--- config.mk ---
export PLATFORM = ihp-sg13g2
export DESIGN_NAME = inst_fetcher
export DESIGN_NICKNAME = d
export VERILOG_FILES = /design/src/rtl/inst_fetcher.sv
export SDC_FILE = /design/constraint.sdc
export NUM_CORES = 1
export LEC_CHECK = 0
export BUFFER_PORTS_ARGS = -buffer_cell sg13g2_buf_2
export CAP_MARGIN = 5
export CORE_MARGIN = 20
export CORE_UTILIZATION = 60
export CTS_CLUSTER_DIAMETER = 50
export DETAILED_ROUTE_END_ITERATION = 10
export GPL_TIMING_DRIVEN = 0
export PLACE_DENSITY = 0.78
export REMOVE_ABC_BUFFERS = 1
export SLEW_MARGIN = 20
export SYNTH_ARGS = -nofsm -noshare
export SYNTH_HDL_FRONTEND = slang
export SYNTH_SLANG_ARGS = --single-unit
--- constraint.sdc ---
create_clock -name clk_in -period 3.6 [get_ports clk_in]
set_clock_uncertainty 0.05 [all_clocks]
set_input_delay 0.36 -clock clk_in [delete_from_list [all_inputs] [get_ports clk_in]]
set_output_delay 0.36 -clock clk_in [all_outputs]
set_load 0.02 [all_outputs]
--- src/rtl/inst_fetcher.sv ---
// RV32I fetch front-end: one outstanding I-cache request, J/B target prediction, and an instruction queue.
// Define IFETCH_BTFN_EN to predict only backward B-type branches as taken. Forward branches then fall through.
module inst_fetcher #(
   parameter logic [31:0] RESET_PC     = 32'h0,
   parameter int          IQ_DEPTH_LOG = 3
) (
   input  logic        clk_in,
   input  logic        rst_in,
   input  logic        rdy_in,
   input  logic        flush_in,
   input  logic [31:0] flush_pc_in,
   input  logic        jalr_resolve_valid_in,
   input  logic [31:0] jalr_target_in,
   output logic        icache_req_valid_out,
   output logic [31:0] icache_req_addr_out,
   input  logic        icache_resp_valid_in,
   input  logic [31:0] icache_resp_inst_in,
   output logic        iq_valid_out,
   input  logic        iq_ready_in,
   output logic [31:0] iq_inst_out,
   output logic [31:0] iq_pc_out,
   output logic [31:0] iq_pred_pc_out,
   output logic        iq_pred_taken_out
);

   localparam int DEPTH = 1 << IQ_DEPTH_LOG;

   localparam logic [1:0] S_FETCH     = 2'd0;
   localparam logic [1:0] S_WAIT      = 2'd1;
   localparam logic [1:0] S_JALR_WAIT = 2'd2;
   localparam logic [1:0] S_DROP      = 2'd3;

   localparam logic [6:0] OP_JAL  = 7'b1101111;
   localparam logic [6:0] OP_BR   = 7'b1100011;
   localparam logic [6:0] OP_JALR = 7'b1100111;

   localparam logic [IQ_DEPTH_LOG-1:0] PTR_ONE = 1;
   localparam logic [IQ_DEPTH_LOG:0]   CNT_ONE = 1;

   logic [1:0]              state_q, state_d;
   logic [31:0]             pc_q, pc_d;
   logic [IQ_DEPTH_LOG-1:0] wr_ptr_q, wr_ptr_d;
   logic [IQ_DEPTH_LOG-1:0] rd_ptr_q, rd_ptr_d;
   logic [IQ_DEPTH_LOG:0]   count_q, count_d;

   logic [31:0] inst_mem_q  [DEPTH];
   logic [31:0] pc_mem_q    [DEPTH];
   logic [31:0] pred_mem_q  [DEPTH];
   logic        taken_mem_q [DEPTH];

   logic        iq_full, iq_nonempty;
   logic        req_fire, push, pop;
   logic [6:0]  opcode;
   logic [31:0] pred_pc;
   logic        pred_taken;

   function automatic logic [31:0] imm_j(input logic [31:0] inst);
      return {{12{inst[31]}}, inst[19:12], inst[20], inst[30:21], 1'b0};
   endfunction

   function automatic logic [31:0] imm_b(input logic [31:0] inst);
      return {{20{inst[31]}}, inst[7], inst[30:25], inst[11:8], 1'b0};
   endfunction

   // count never exceeds DEPTH, so its MSB alone marks a full queue
   assign iq_full     = count_q[IQ_DEPTH_LOG];
   assign iq_nonempty = |count_q;
   assign opcode      = icache_resp_inst_in[6:0];

   // rst_in gates the pulse so nothing is requested while the cache itself is held in reset
   assign req_fire = rst_in & rdy_in & ~flush_in & (state_q == S_FETCH) & ~iq_full;
   assign push     = rdy_in & ~flush_in & (state_q == S_WAIT) & icache_resp_valid_in;
   assign pop      = rdy_in & ~flush_in & iq_nonempty & iq_ready_in;

   always_comb begin
      pred_pc    = pc_q + 32'd4;
      pred_taken = 1'b0;
      unique case (opcode)
         OP_JAL: begin
            pred_pc    = pc_q + imm_j(icache_resp_inst_in);
            pred_taken = 1'b1;
         end
         OP_BR: begin
`ifdef IFETCH_BTFN_EN
            // inst[31] is the sign bit of immB: only backward branches are predicted taken
            if (icache_resp_inst_in[31]) begin
               pred_pc    = pc_q + imm_b(icache_resp_inst_in);
               pred_taken = 1'b1;
            end
`else
            pred_pc    = pc_q + imm_b(icache_resp_inst_in);
            pred_taken = 1'b1;
`endif
         end
         default: ;
      endcase
   end

   always_comb begin
      state_d  = state_q;
      pc_d     = pc_q;
      wr_ptr_d = wr_ptr_q;
      rd_ptr_d = rd_ptr_q;
      count_d  = count_q;
      if (rdy_in) begin
         if (flush_in) begin
            pc_d     = flush_pc_in;
            wr_ptr_d = '0;
            rd_ptr_d = '0;
            count_d  = '0;
            // a request still in flight must be drained before fetching again
            if ((state_q == S_WAIT || state_q == S_DROP) && !icache_resp_valid_in)
               state_d = S_DROP;
            else
               state_d = S_FETCH;
         end else begin
            unique case (state_q)
               S_FETCH: if (!iq_full) state_d = S_WAIT;
               S_WAIT: begin
                  if (icache_resp_valid_in) begin
                     pc_d    = pred_pc;
                     state_d = (opcode == OP_JALR) ? S_JALR_WAIT : S_FETCH;
                  end
               end
               S_JALR_WAIT: begin
                  if (jalr_resolve_valid_in) begin
                     pc_d    = jalr_target_in;
                     state_d = S_FETCH;
                  end
               end
               S_DROP: if (icache_resp_valid_in) state_d = S_FETCH;
               default: state_d = S_FETCH;
            endcase
            if (push) wr_ptr_d = wr_ptr_q + PTR_ONE;
            if (pop)  rd_ptr_d = rd_ptr_q + PTR_ONE;
            unique case ({push, pop})
               2'b10:   count_d = count_q + CNT_ONE;
               2'b01:   count_d = count_q - CNT_ONE;
               default: ;
            endcase
         end
      end
   end

   always_ff @(posedge clk_in or negedge rst_in) begin
      if (!rst_in) begin
         state_q  <= S_FETCH;
         pc_q     <= RESET_PC;
         wr_ptr_q <= '0;
         rd_ptr_q <= '0;
         count_q  <= '0;
      end else begin
         state_q  <= state_d;
         pc_q     <= pc_d;
         wr_ptr_q <= wr_ptr_d;
         rd_ptr_q <= rd_ptr_d;
         count_q  <= count_d;
      end
   end

   always_ff @(posedge clk_in) begin
      if (push) begin
         inst_mem_q[wr_ptr_q]  <= icache_resp_inst_in;
         pc_mem_q[wr_ptr_q]    <= pc_q;
         pred_mem_q[wr_ptr_q]  <= pred_pc;
         taken_mem_q[wr_ptr_q] <= pred_taken;
      end
   end

   assign icache_req_valid_out = req_fire;
   assign icache_req_addr_out  = {pc_q[31:2], 2'b00};

   // head fields read as zero when empty so the storage needs no reset
   assign iq_valid_out      = iq_nonempty;
   assign iq_inst_out       = iq_nonempty ? inst_mem_q[rd_ptr_q]  : 32'h0;
   assign iq_pc_out         = iq_nonempty ? pc_mem_q[rd_ptr_q]    : 32'h0;
   assign iq_pred_pc_out    = iq_nonempty ? pred_mem_q[rd_ptr_q]  : 32'h0;
   assign iq_pred_taken_out = iq_nonempty ? taken_mem_q[rd_ptr_q] : 1'b0;

endmodule

Word level (Yosys, flattened, before mapping). Memory sizes are Yosys's and may differ from the RTL's. Cells that the tools add are included.

Register bits: 44. Bits in writable memories: 776. Output and inout port bits: 131. Word-level logic and storage cells: 80. Memories: 4.

Memories: inst_mem_q (words 8, width 32, read ports 1, clocked after Yosys merged registers in 0, wr ports 1, line 46) `logic [31:0] inst_mem_q [DEPTH];`; pc_mem_q (words 8, width 32, read ports 1, clocked after Yosys merged registers in 0, wr ports 1, line 47) `logic [31:0] pc_mem_q [DEPTH];`; pred_mem_q (words 8, width 32, read ports 1, clocked after Yosys merged registers in 0, wr ports 1, line 48) `logic [31:0] pred_mem_q [DEPTH];`; taken_mem_q (words 8, width 1, read ports 1, clocked after Yosys merged registers in 0, wr ports 1, line 49) `logic taken_mem_q [DEPTH];`.

$add $sub $neg: 7. Equality and inequality tests: 12. Multiplexer cells: 26. Bitwise operators: 11. Reductions and logical operators: 15.

Operators with widths (number): 32-bit two-way mux (6); 32-bit one-hot mux with 2 select lines (2); 32-bit adder (2); 32-bit by 3-bit adder with 32-bit output (second input constant) (1); 7-bit == test (second input constant) (3); 2-bit two-way mux (7); 3-bit two-way mux (4); 3-bit != test (second input constant) (4); 1-bit AND (9); 2-bit one-hot mux with 4 select lines (1); 4-bit one-hot mux with 2 select lines (1); 3-bit by 1-bit adder with 3-bit output (second input constant) (2); 2-bit == test (second input constant) (3); 2-bit AND reduction (3); 3-bit nonzero test (2); 5-bit AND reduction (1); 4-bit by 1-bit adder with 4-bit output (second input constant) (1); 2-bit by 1-bit == test with 1-bit output (second input constant) (2); 1-bit two-way mux (4); 4-bit two-way mux (1); 4-bit AND reduction (1); 2-bit nonzero test (2); 4-bit OR reduction (1); 4-bit by 1-bit subtractor with 4-bit output (second input constant) (1); 6 further kinds (7).

Logic depth before layout (Yosys ltp). Gate-level depths: netlist of the first run.

Depth in word-level cells: 7. Depth in mapped cells: 20.

Worst setup path after synthesis of the first run. Ideal clock, no wire load.

Kind: input-to-reg. From: input icache_resp_inst_in[4]. To: register pc_q[22]. Arrival time: 2460 ps. Setup slack: 965 ps. Stages: 20. Path through: buf_8 > nand3b_1 > buf_4 > or3_1 > buf_2 > buf_4 > a21o_1 > buf_1 > xnor2_1 > a22oi_1 > nand4_1 > buf_1 > a221oi_1 > or3_1 > buf_2 > mux2_1 > o21ai_1 > xnor2_1 > buf_2 > a21oi_1.

Word-level cells in the longest chain between the ends: 5.

RTL lines: from (decl) (line 17) `input logic [31:0] icache_resp_inst_in,`; 7-bit == test (line 78) `unique case (opcode)`; 32-bit one-hot mux with 2 select lines * (line 78); 32-bit two-way mux * (line 120) `if (icache_resp_valid_in) begin`; 32-bit one-hot mux with 2 select lines * (line 117) `unique case (state_q)`; 32-bit two-way mux * (line 106) `if (flush_in) begin`; to (signal assigned) (line 154) `pc_q <= pc_d;`; to (decl) (line 41) `logic [31:0] pc_q, pc_d;`.

Every way passes the cells marked *; elsewhere a longest branch is shown, timed or not. The select of a mux whose other input is x is not followed. A chain may end at the register's enable or synchronous reset.

Worst setup path after layout of the first run.
From: input icache_resp_inst_in[0]. To: register pc_q[22].

Same word-level chain as after synthesis.

==> results of run 1 <==
layout make-up:
class,count,area [µm²],share of cell area [%]
clock buffers,188,8397,9.240
clock inverters,51,348.4,0.3834
inverters,34,185.1,0.2037
multi-input cells,2408,30230,33.27
flip-flops and latches,812,39780,43.77
tie cells,770,5588,6.150
repair buffers,803,6343,6.980
worst min-delay path by stage:
stage | endpoint | depth (start not counted)
after floorplan | inst_mem_q[4][17] | 2
after global routing | pc_q[31] | 3
after detailed placement | pred_mem_q[0][31] | 2
after CTS | inst_mem_q[0][0] | 2
final | pc_q[31] | 3
after global placement | pc_mem_q[7][21] | 2
critical path, delay by kind of cell:
kind	cells	cell delay [ns]
AOI/OAI and AO/OA	4	0.69
xor gates and xnor gates	2	0.36
buffers and inverters	8	1.34
muxes	1	0.19
and+or+nand+nor	4	0.75
sequential cells by signal, summed over array words and instances, names as in the netlist:
| name | cells |
|---|---|
| taken_mem_q | 8 |
| pc_mem_q | 256 |
| pc_q | 32 |
| inst_mem_q | 256 |
| pred_mem_q | 248 |
| state_q | 2 |
| rd_ptr_q | 3 |
| count_q | 4 |
| wr_ptr_q | 3 |
cell usage in the layout (no fill, tap or decap), types with 3 or more instances in the layout:
cell,instances
dfrbpq_1,812
tiehi,768
nand2_1,617
buf_1,557
o21ai_1,520
mux2_1,361
buf_2,240
mux4_1,192
buf_16,182
a21oi_1,172
nand2b_1,121
nor2_1,85
nand3_1,61
inv_1,58
xnor2_1,40
nor3_1,34
a21o_1,29
and2_1,25
a221oi_1,24
inv_2,21
xor2_1,19
a22oi_1,19
nand4_1,16
or2_1,15
nor4_1,12
nor2b_1,10
buf_8,10
or3_1,8
and3_1,8
nand3b_1,8
inv_4,6
or4_1,3
repair_timing:
item / CTS / global route
gates resized for setup: 1 / 6
pin swaps: 4 / 8
setup buffers: 8 / 14
gates cloned: 0 / 0
endpoints found under the setup margin: 119 / 129
logic make-up (layout without fill, tap and decap cells):
group / Yosys count / count (layout) / synth area share (%)
AND/OR/NAND/NOR: 1031 / 1031 / 11.20
flip-flops: 812 / 812 / 53.96
AO/OA/AOI/OAI: 764 / 764 / 9.767
multiplexers: 554 / 554 / 18.84
buffers and inverters: 494 / 1076 / 5.060
XOR/XNOR: 59 / 59 / 1.162
other: 2 / 770 / 0.01969
report_power, final:
group          internal, mW  total, mW  switching, mW
clock network          7.53       10.8           3.28
registers              13.4       13.7          0.320
logic                  3.25       7.37           4.13
through the flow:
stage	hold slack [ns]	cells	setup slack [ns]	TNS, ns	cell area [µm²]
detailed placement	0.2254	4805	-1.069	-103.47	81840
finish	0.1050	5066	0.1345	0	90870
CTS	0.03825	5052	0.009616	0	90670
global placement	0.2209	4255	-9.996	-4100.29	77850
global route	0.03878	5066	0.02220	0	90870
floorplan	0.2122	4024	-3.582	-696.78	75750
layer usage:
| metal | vias up | wire [µm] | global-route usage, % | part of all wire, % |
|---|---|---|---|---|
| Metal4 | 40 | 11230 | 0.8962 | 6.3 |
| Metal2 | 15160 | 85550 | 34.54 | 48 |
| Metal1 | 15680 | - | - | - |
| Metal5 | - | 591 | 0.08408 | 0.33 |
| Metal3 | 1379 | 80120 | 24.14 | 45 |
==> flow_summary_export.csv, run 1 <==
group,metric,value,unit
run_status,status,"finished, violations left",
run_status,failed_checks,"fanout limit",
logic_synthesis,synth.most_common_cell,"dfrbpq_1",
setup_path,endpoint,"pc_q[22]",
power,leakage,2613,nW
logic_synthesis,synth-seq-cells,812,
setup_path,reg2reg_depth,17,
setup_path,critPathLaunch,"icache_resp_inst_in[0]",
sta,fin_crit_sh,96.26,%
logic_synthesis,ys_warn_count,1,
hold_path,hold_start,"flush_pc_in[31]",
detailed_routing,dr.pass1.iters,5,
clock_tree,cts-root-buf,"buf_16",
grt,antenna_found_initial,0,
cells_and_area,nets,5102,
logic_synthesis,synth.area.top_cells,"dfrbpq_1 54%, mux4_1 9.9%, mux2_1 8.9%, o21ai_1 6.4%, nand2_1 6.1%",
power,power.total,31.90,mW
setup_path,worstPathRequired,3.83,ns
logic_synthesis,synth_common_cells,"812 x dfrbpq_1, 618 x nand2_1, 520 x o21ai_1",
logic_synthesis,syn_area,73720,µm²
logic_synthesis,synth_cell_types,35,
setup_path,crit_path_end_kind,"flip-flop",
detailed_routing,viasPerCell,6.367,
die,taps,0,
setup_path,cp_cell_sequence,"buf_2, buf_1, nand2_2, buf_8, or3_1, buf_2, buf_1, buf_1, buf_1, a21o_1, xor2_1, nand3_1, a221oi_1, or3_1, mux2_1, o21ai_1, xnor2_1, buf_1, a21oi_1",
die,die_w,390.5,µm
detailed_routing,postRouteAntennaNets,0,
sta,hold_violations,0,
logic_synthesis,yosysSeqAreaShare,53.96,%
placement,port-buffer-count,231,
detailed_routing,drt-total-wl,177500,µm
die,fp.coreArea,121700,µm²
setup_path,cpPeakStageDelay,0.26,ns
sta,fin_crit,3.465,ns
detailed_routing,drt_iter0_markers,2272,
detailed_routing,drc_errors,0,
detailed_routing,vias,32260,
logic_synthesis,postSynthAreaPerCell,19.84,µm²
cells_and_area,n_antenna_cell,0,
clock_tree,tritoncts,"built",
hold_path,hold_class,"input port to flip-flop",
grt,grt_max_degree,17,
cells_and_area,n_fill_cell,4790,
logic_synthesis,syn_inst,3716,
grt,grt_overflow,0,
sta,worst_pin_slew,0.6556,ns
detailed_routing,wl_per_cell,35.04,µm
setup_path,start_kind,"input port",
logic_synthesis,synth_flop_cell,"dfrbpq_1",
clock_tree,cts_buffer_depth,4,
run,drv_cap,0,
setup_path,reg2reg_slack,0.27,ns
die,dieArea,152500,µm²
clock_tree,ctsHoldBuffers,0,
setup_path,r2r-end,"pc_q[22]",
setup_path,crit_slowest_cell,"a221oi_1",
cells_and_area,drive_gt1_share,9.238,%
grt,track_usage,14.65,%
placement,place_congestion,0.5155,
sta,fmax,288.6,MHz
die,fp-row-count,92,
setup_path,critical_path_arrival,3.69,ns
power,powerDensity,351.0,nW/µm²
setup_path,r2r-start,"pc_q[3]",
setup_path,critical_path_class,"input port to flip-flop",
placement,hpwl,132600,µm
logic_synthesis,synth_top_area_cell,"dfrbpq_1",
sta,drv_fanout,1,
setup_path,crit_top_cell,"buf_1",
sta,rsz0062_at_grt,"false",
die,die_h,390.5,µm
clock_tree,h-tree-depth,5,
die,ios,234,
logic_synthesis,synth_top_area_share,53.96,%
clock_tree,cts.clk_slew.worst_paths,0.02,ns
cells_and_area,final_util,74.68,%
grt,first_global_vias,32090,
sta,max_slew_margin,73.85,%
grt,grt_pass1_wl,258200,µm
cells_and_area,area_delta_synth_final,23.26,%
clock_tree,cts.sinks,812,
sta,setup_violations,0,
die,initial_core_util,60.58,%
setup_path,crit_path_max_fanout,8,
clock_tree,cts-buffers-inserted,170,
clock_tree,clk_latency,0.40,ns
power,vdd_ir_drop_max,9.867,mV
sta,drv_slew,0,
(Power assumes the default switching activity.)
==> run 2, diff against run 1 <==
==> constraint.sdc (replaced) <==
create_clock -name clk_in -period 3.6 [get_ports clk_in]
set_clock_uncertainty 0.05 [all_clocks]
set_input_delay 0.72 -clock clk_in [delete_from_list [all_inputs] [get_ports clk_in]]
set_output_delay 0.72 -clock clk_in [all_outputs]
set_load 0.02 [all_outputs]
==> flow_summary_export.csv, run 2 (synthesis results as in run 1) <==
group,metric,value,unit
detailed_routing,drt_iter0_markers,2350,
grt,grt_overflow,0,
power,vdd_ir_drop_max,9.855,mV
die,fp.coreArea,121700,µm²
sta,drv_fanout,1,
detailed_routing,vias,32320,
clock_tree,tritoncts,"built",
power,leakage,2607,nW
grt,antenna_found_initial,0,
cells_and_area,nets,5106,
cells_and_area,n_antenna_cell,0,
detailed_routing,drc_errors,0,
detailed_routing,wl_per_cell,35.06,µm
placement,port-buffer-count,231,
clock_tree,cts.sinks,812,
setup_path,critical_path_arrival,3.74,ns
run,drv_cap,0,
die,ios,234,
die,die_h,390.5,µm
placement,placed_cells,4805,
run_status,failed_checks,"fanout limit",
sta,fmax,283.4,MHz
clock_tree,cts.clk_slew.worst_paths,0.02,ns
cells_and_area,area_delta_synth_final,23.42,%
placement,hpwl,132600,µm
clock_tree,cts_buffer_depth,4,
clock_tree,cts-root-buf,"buf_16",
hold_path,hold_class,"flip-flop to flip-flop",
power,powerDensity,350.9,nW/µm²
cells_and_area,final_common_cell,"dfrbpq_1",
cells_and_area,finalInstanceArea,90990,µm²
detailed_routing,postRouteAntennaNets,0,
sta,max_slew_margin,72.85,%
grt,track_usage,14.68,%
cells_and_area,drive_gt1_share,9.645,%
detailed_routing,viasPerCell,6.374,
die,dieArea,152500,µm²
sta,fin_crit,3.529,ns
run_status,status,"finished, violations left",
die,fp-row-count,92,
sta,hold_violations,0,
detailed_routing,dr.pass1.iters,5,
sta,worst_pin_slew,0.6809,ns
cells_and_area,largest_registers,"inst_mem_q x256, pc_mem_q x256, pred_mem_q x248",
sta,hold_ws,0.2311,ns
setup_path,critical_path_class,"input port to flip-flop",
setup_path,crit_path_max_fanout,8,
setup_path,crit_top_cell,"buf_1",
hold_path,hold_start,"pred_mem_q[0][31]",
power,power.total,31.93,mW
grt,first_global_vias,32150,
clock_tree,h-tree-depth,5,
grt,grt_max_degree,17,
setup_path,crit_path_end_kind,"flip-flop",
clock_tree,cts-buffers-inserted,170,
sta,fin_crit_sh,98.02,%
cells_and_area,fin_cells,5070,
sta,fin_setup_tns,0,ns
setup_path,critPathLaunch,"flush_in",
setup_path,crit_slowest_cell,"nand2_1",
setup_path,r2r-start,"pc_q[3]",
die,taps,0,
setup_path,start_kind,"input port",
detailed_routing,drt-total-wl,177800,µm
setup_path,reg2reg_slack,0.34,ns
setup_path,cp_cell_sequence,"buf_2, buf_1, buf_1, buf_1, inv_2, buf_2, buf_1, a21o_1, nor2_1, buf_1, nand2_1, nor2_1, a221oi_1",
sta,drv_slew,0,
sta,setup_violations,0,
cells_and_area,layout_common_cells,"812 x dfrbpq_1, 768 x tiehi, 617 x nand2_1",
placement,place_congestion,0.5155,
setup_path,worstPathRequired,3.81,ns
clock_tree,clk_latency,0.40,ns
placement,post_dp_cell_area,81840,µm²
die,initial_core_util,60.58,%
die,die_w,390.5,µm
setup_path,cpPeakStageDelay,0.52,ns
grt,grt_pass1_wl,258700,µm
-- run 2: changes by cell type in the layout (fill, tap and decap cells not counted), sizes merged --
cell  change
buf       +4
-- run 2: metal layers --
metal   routed length, µm  part of all wire [%]  GRT usage, %  vias up
Metal5                755                  0.42       0.08408        -
Metal4              10830                   6.1        0.8880       49
Metal2              86230                    49         34.61    15180
Metal1                  -                     -             -    15700
Metal3              79950                    45         24.18     1398
-- run 2: worst paths after layout --
check / to / cells after the start
min in group asynchronous: rd_ptr_q[1] / 1
max in group asynchronous: wr_ptr_q[0] / 6
worst max register to register: pred_mem_q[5][17] / 17
worst max-delay path: pc_q[19] / 13
worst min register to register: pred_mem_q[0][31] / 2
worst min-delay path: pred_mem_q[0][31] / 2
-- run 2: stage by stage --
stage          setup slack [ns]  util (%)
6_report                0.07128     74.77
5_1_grt                -0.01889     74.77
4_1_cts                 0.01892     74.63
3_5_place_dp             -1.429     67.25
3_3_place_gp             -9.996     63.97
2_1_floorplan            -3.942         -
-- run 2: repair_timing --
action / in CTS / in global routing
hold buffers: 0 / 0
setup buffers: 18 / 9
endpoints found under the setup margin: 203 / 188
endpoints found under the hold margin: 0 / 0
pin swaps: 11 / 8
resized for setup: 9 / 17
-- run 2: report_power, final --
part	internal (mW)	switching (mW)
Sequential	13.4	0.321
Combinational	3.27	4.14
Clock	7.53	3.27
-- run 2: cell type report --
type                    instances  area, µm²
clock inverters                51      348.4
multi-input cells            2408      30260
tie cells                     770       5588
inverters                      34      186.9
flip-flops and latches        812      39780
repair buffers                807       6427
clock buffers                 188       8397
fillers                      4789      30700
-- run 2: worst max-delay path, delay by kind of cell --
family                 cells  cell delay (ns)
buffers and inverters      8             1.71
AND/OR/NAND/NOR            3             0.97
AO/OA/AOI/OAI              2             0.32
==> run 3, diff against run 2 <==
--- a/config.mk
+++ b/config.mk
@@ -13,6 +13,7 @@
 export DETAILED_ROUTE_END_ITERATION = 10
 export GPL_TIMING_DRIVEN = 0
 export PLACE_DENSITY = 0.78
+export RECOVER_POWER = 25
 export REMOVE_ABC_BUFFERS = 1
 export SLEW_MARGIN = 20
 export SYNTH_ARGS = -nofsm -noshare
==> flow_summary_export.csv, run 3 (synthesis results as in run 1) <==
group,metric,value,unit
cells_and_area,n_antenna_cell,0,
setup_path,crit_path_max_fanout,8,
cells_and_area,nets,5106,
sta,fin_crit,3.502,ns
die,initial_core_util,60.58,%
setup_path,critical_path_arrival,3.71,ns
detailed_routing,viasPerCell,6.353,
detailed_routing,drc_errors,0,
clock_tree,tritoncts,"built",
setup_path,worstPathRequired,3.81,ns
sta,drv_slew,0,
detailed_routing,postRouteAntennaNets,0,
sta,setup_violations,0,
die,fp-row-count,92,
cells_and_area,n_fill_cell,4814,
setup_path,critical_path_class,"input port to flip-flop",
sta,drv_fanout,1,
cells_and_area,largest_registers,"inst_mem_q x256, pc_mem_q x256, pred_mem_q x248",
power,power.total,31.85,mW
grt,grt_pass1_wl,258700,µm
grt,track_usage,14.68,%
placement,port-buffer-count,231,
grt,antenna_found_initial,0,
sta,max_slew_margin,73.11,%
power,powerDensity,350.5,nW/µm²
die,die_h,390.5,µm
placement,place_congestion,0.5155,
placement,hpwl,132600,µm
cells_and_area,final_common_cell,"dfrbpq_1",
cells_and_area,layout_common_cells,"812 x dfrbpq_1, 768 x tiehi, 617 x nand2_1",
die,die_w,390.5,µm
sta,fin_crit_sh,97.28,%
grt,first_global_vias,32150,
setup_path,crit_path_end_kind,"flip-flop",
die,taps,0,
clock_tree,cts-buffers-inserted,170,
run,drv_cap,0,
clock_tree,clk_latency,0.40,ns
cells_and_area,final_util,74.67,%
detailed_routing,drt-total-wl,177600,µm
detailed_routing,drt_iter0_markers,2236,
clock_tree,cts_buffer_depth,4,
detailed_routing,wl_per_cell,35.02,µm
grt,grt_max_degree,17,
clock_tree,cts.clk_slew.worst_paths,0.02,ns
grt,grt_overflow,0,
die,dieArea,152500,µm²
clock_tree,h-tree-depth,5,
sta,worst_slack,0.09804,ns
detailed_routing,vias,32210,
placement,post_dp_cell_area,81840,µm²
clock_tree,cts.sinks,812,
cells_and_area,finalInstanceArea,90860,µm²
setup_path,start_kind,"input port",
sta,hold_violations,0,
cells_and_area,drive_gt1_share,8.284,%
clock_tree,cts-root-buf,"buf_16",
hold_path,hold_class,"flip-flop to flip-flop",
cells_and_area,area_delta_synth_final,23.25,%
placement,pre_cts_slack,-1.429,ns
detailed_routing,dr.pass1.iters,5,
power,leakage,2607,nW
run_status,failed_checks,"fanout limit",
sta,worst_pin_slew,0.6742,ns
run_status,status,"finished, violations left",
power,vdd_ir_drop_max,9.846,mV
sta,fmax,285.6,MHz
die,fp.coreArea,121700,µm²
die,ios,234,
[run 3: final timing paths]
| kind | startpoint | cells after the start | slack [ns] | to |
|---|---|---|---|---|
| setup / recovery | icache_resp_inst_in[6] | 21 | 0.1 | pc_q[30] |
| hold / removal | pred_mem_q[0][5] | 2 | 0.23 | pred_mem_q[0][5] |
| setup reg to reg | pc_q[3] | 17 | 0.35 | pc_q[31] |
| hold reg to reg | pred_mem_q[0][5] | 2 | 0.23 | pred_mem_q[0][5] |
| max in group asynchronous | rst_in | 6 | 1.67 | count_q[0] |
| min in group asynchronous | rst_in | 1 | 0.53 | rd_ptr_q[1] |
[run 3: critical path, cell delays in order]
cell and delay (ns):
buf_2 0.06, buf_1 0.15, nand2_2 0.09, buf_8 0.11, or3_2 0.24, buf_4 0.15, buf_1 0.15, buf_1 0.17
buf_2 0.15, a21o_1 0.17, xor2_1 0.16, nand3_1 0.15, buf_1 0.12, a221oi_1 0.10, buf_2 0.13, or3_1 0.15
a221oi_1 0.16, xnor2_1 0.16, buf_2 0.16, a21o_1 0.13, a221oi_1 0.13
[run 3: per-layer routing]
metal	GRT usage (%)	share of wire, %	up-vias	wire length [µm]
Metal1	-	-	15690	-
Metal2	34.61	48	15110	85930
Metal3	24.18	45	1374	80160
Metal4	0.8880	6.2	39	10970
Metal5	0.08408	0.28	-	504
[run 3: repair_timing]
action,CTS,global route
pin swaps,11,8
resized for setup,9,17
hold endpoints to repair,0,0
setup buffers,18,9
hold buffers,0,0
endpoints found under the setup margin,203,188
[run 3: cell type report]
cell class,instances,area (µm²),area share (%)
clock buffers,188,8397,9.242
clock inverters,51,348.4,0.3834
repair buffers,807,6301,6.935
flip-flops and latches,812,39780,43.78
tie cells,770,5588,6.150
multi-input cells,2408,30260,33.30
inverters,34,186.9,0.2057
[run 3: power breakdown]
group          internal (mW)  switching [mW]
clock network           7.53            3.27
registers               13.4           0.321
logic                   3.21            4.13
[run 3: per-stage QoR]
| step | hold slack [ns] | TNS [ns] | std cells |
|---|---|---|---|
| detailed placement | 0.2254 | -233.80 | 4805 |
| CTS | 0.2322 | 0 | 5062 |
| finish | 0.2305 | 0 | 5070 |
| floorplan | 0.2122 | -1000.95 | 4024 |
| global placement | 0.2209 | -4422.94 | 4255 |
| global route | 0.2388 | -0.08677 | 5070 |
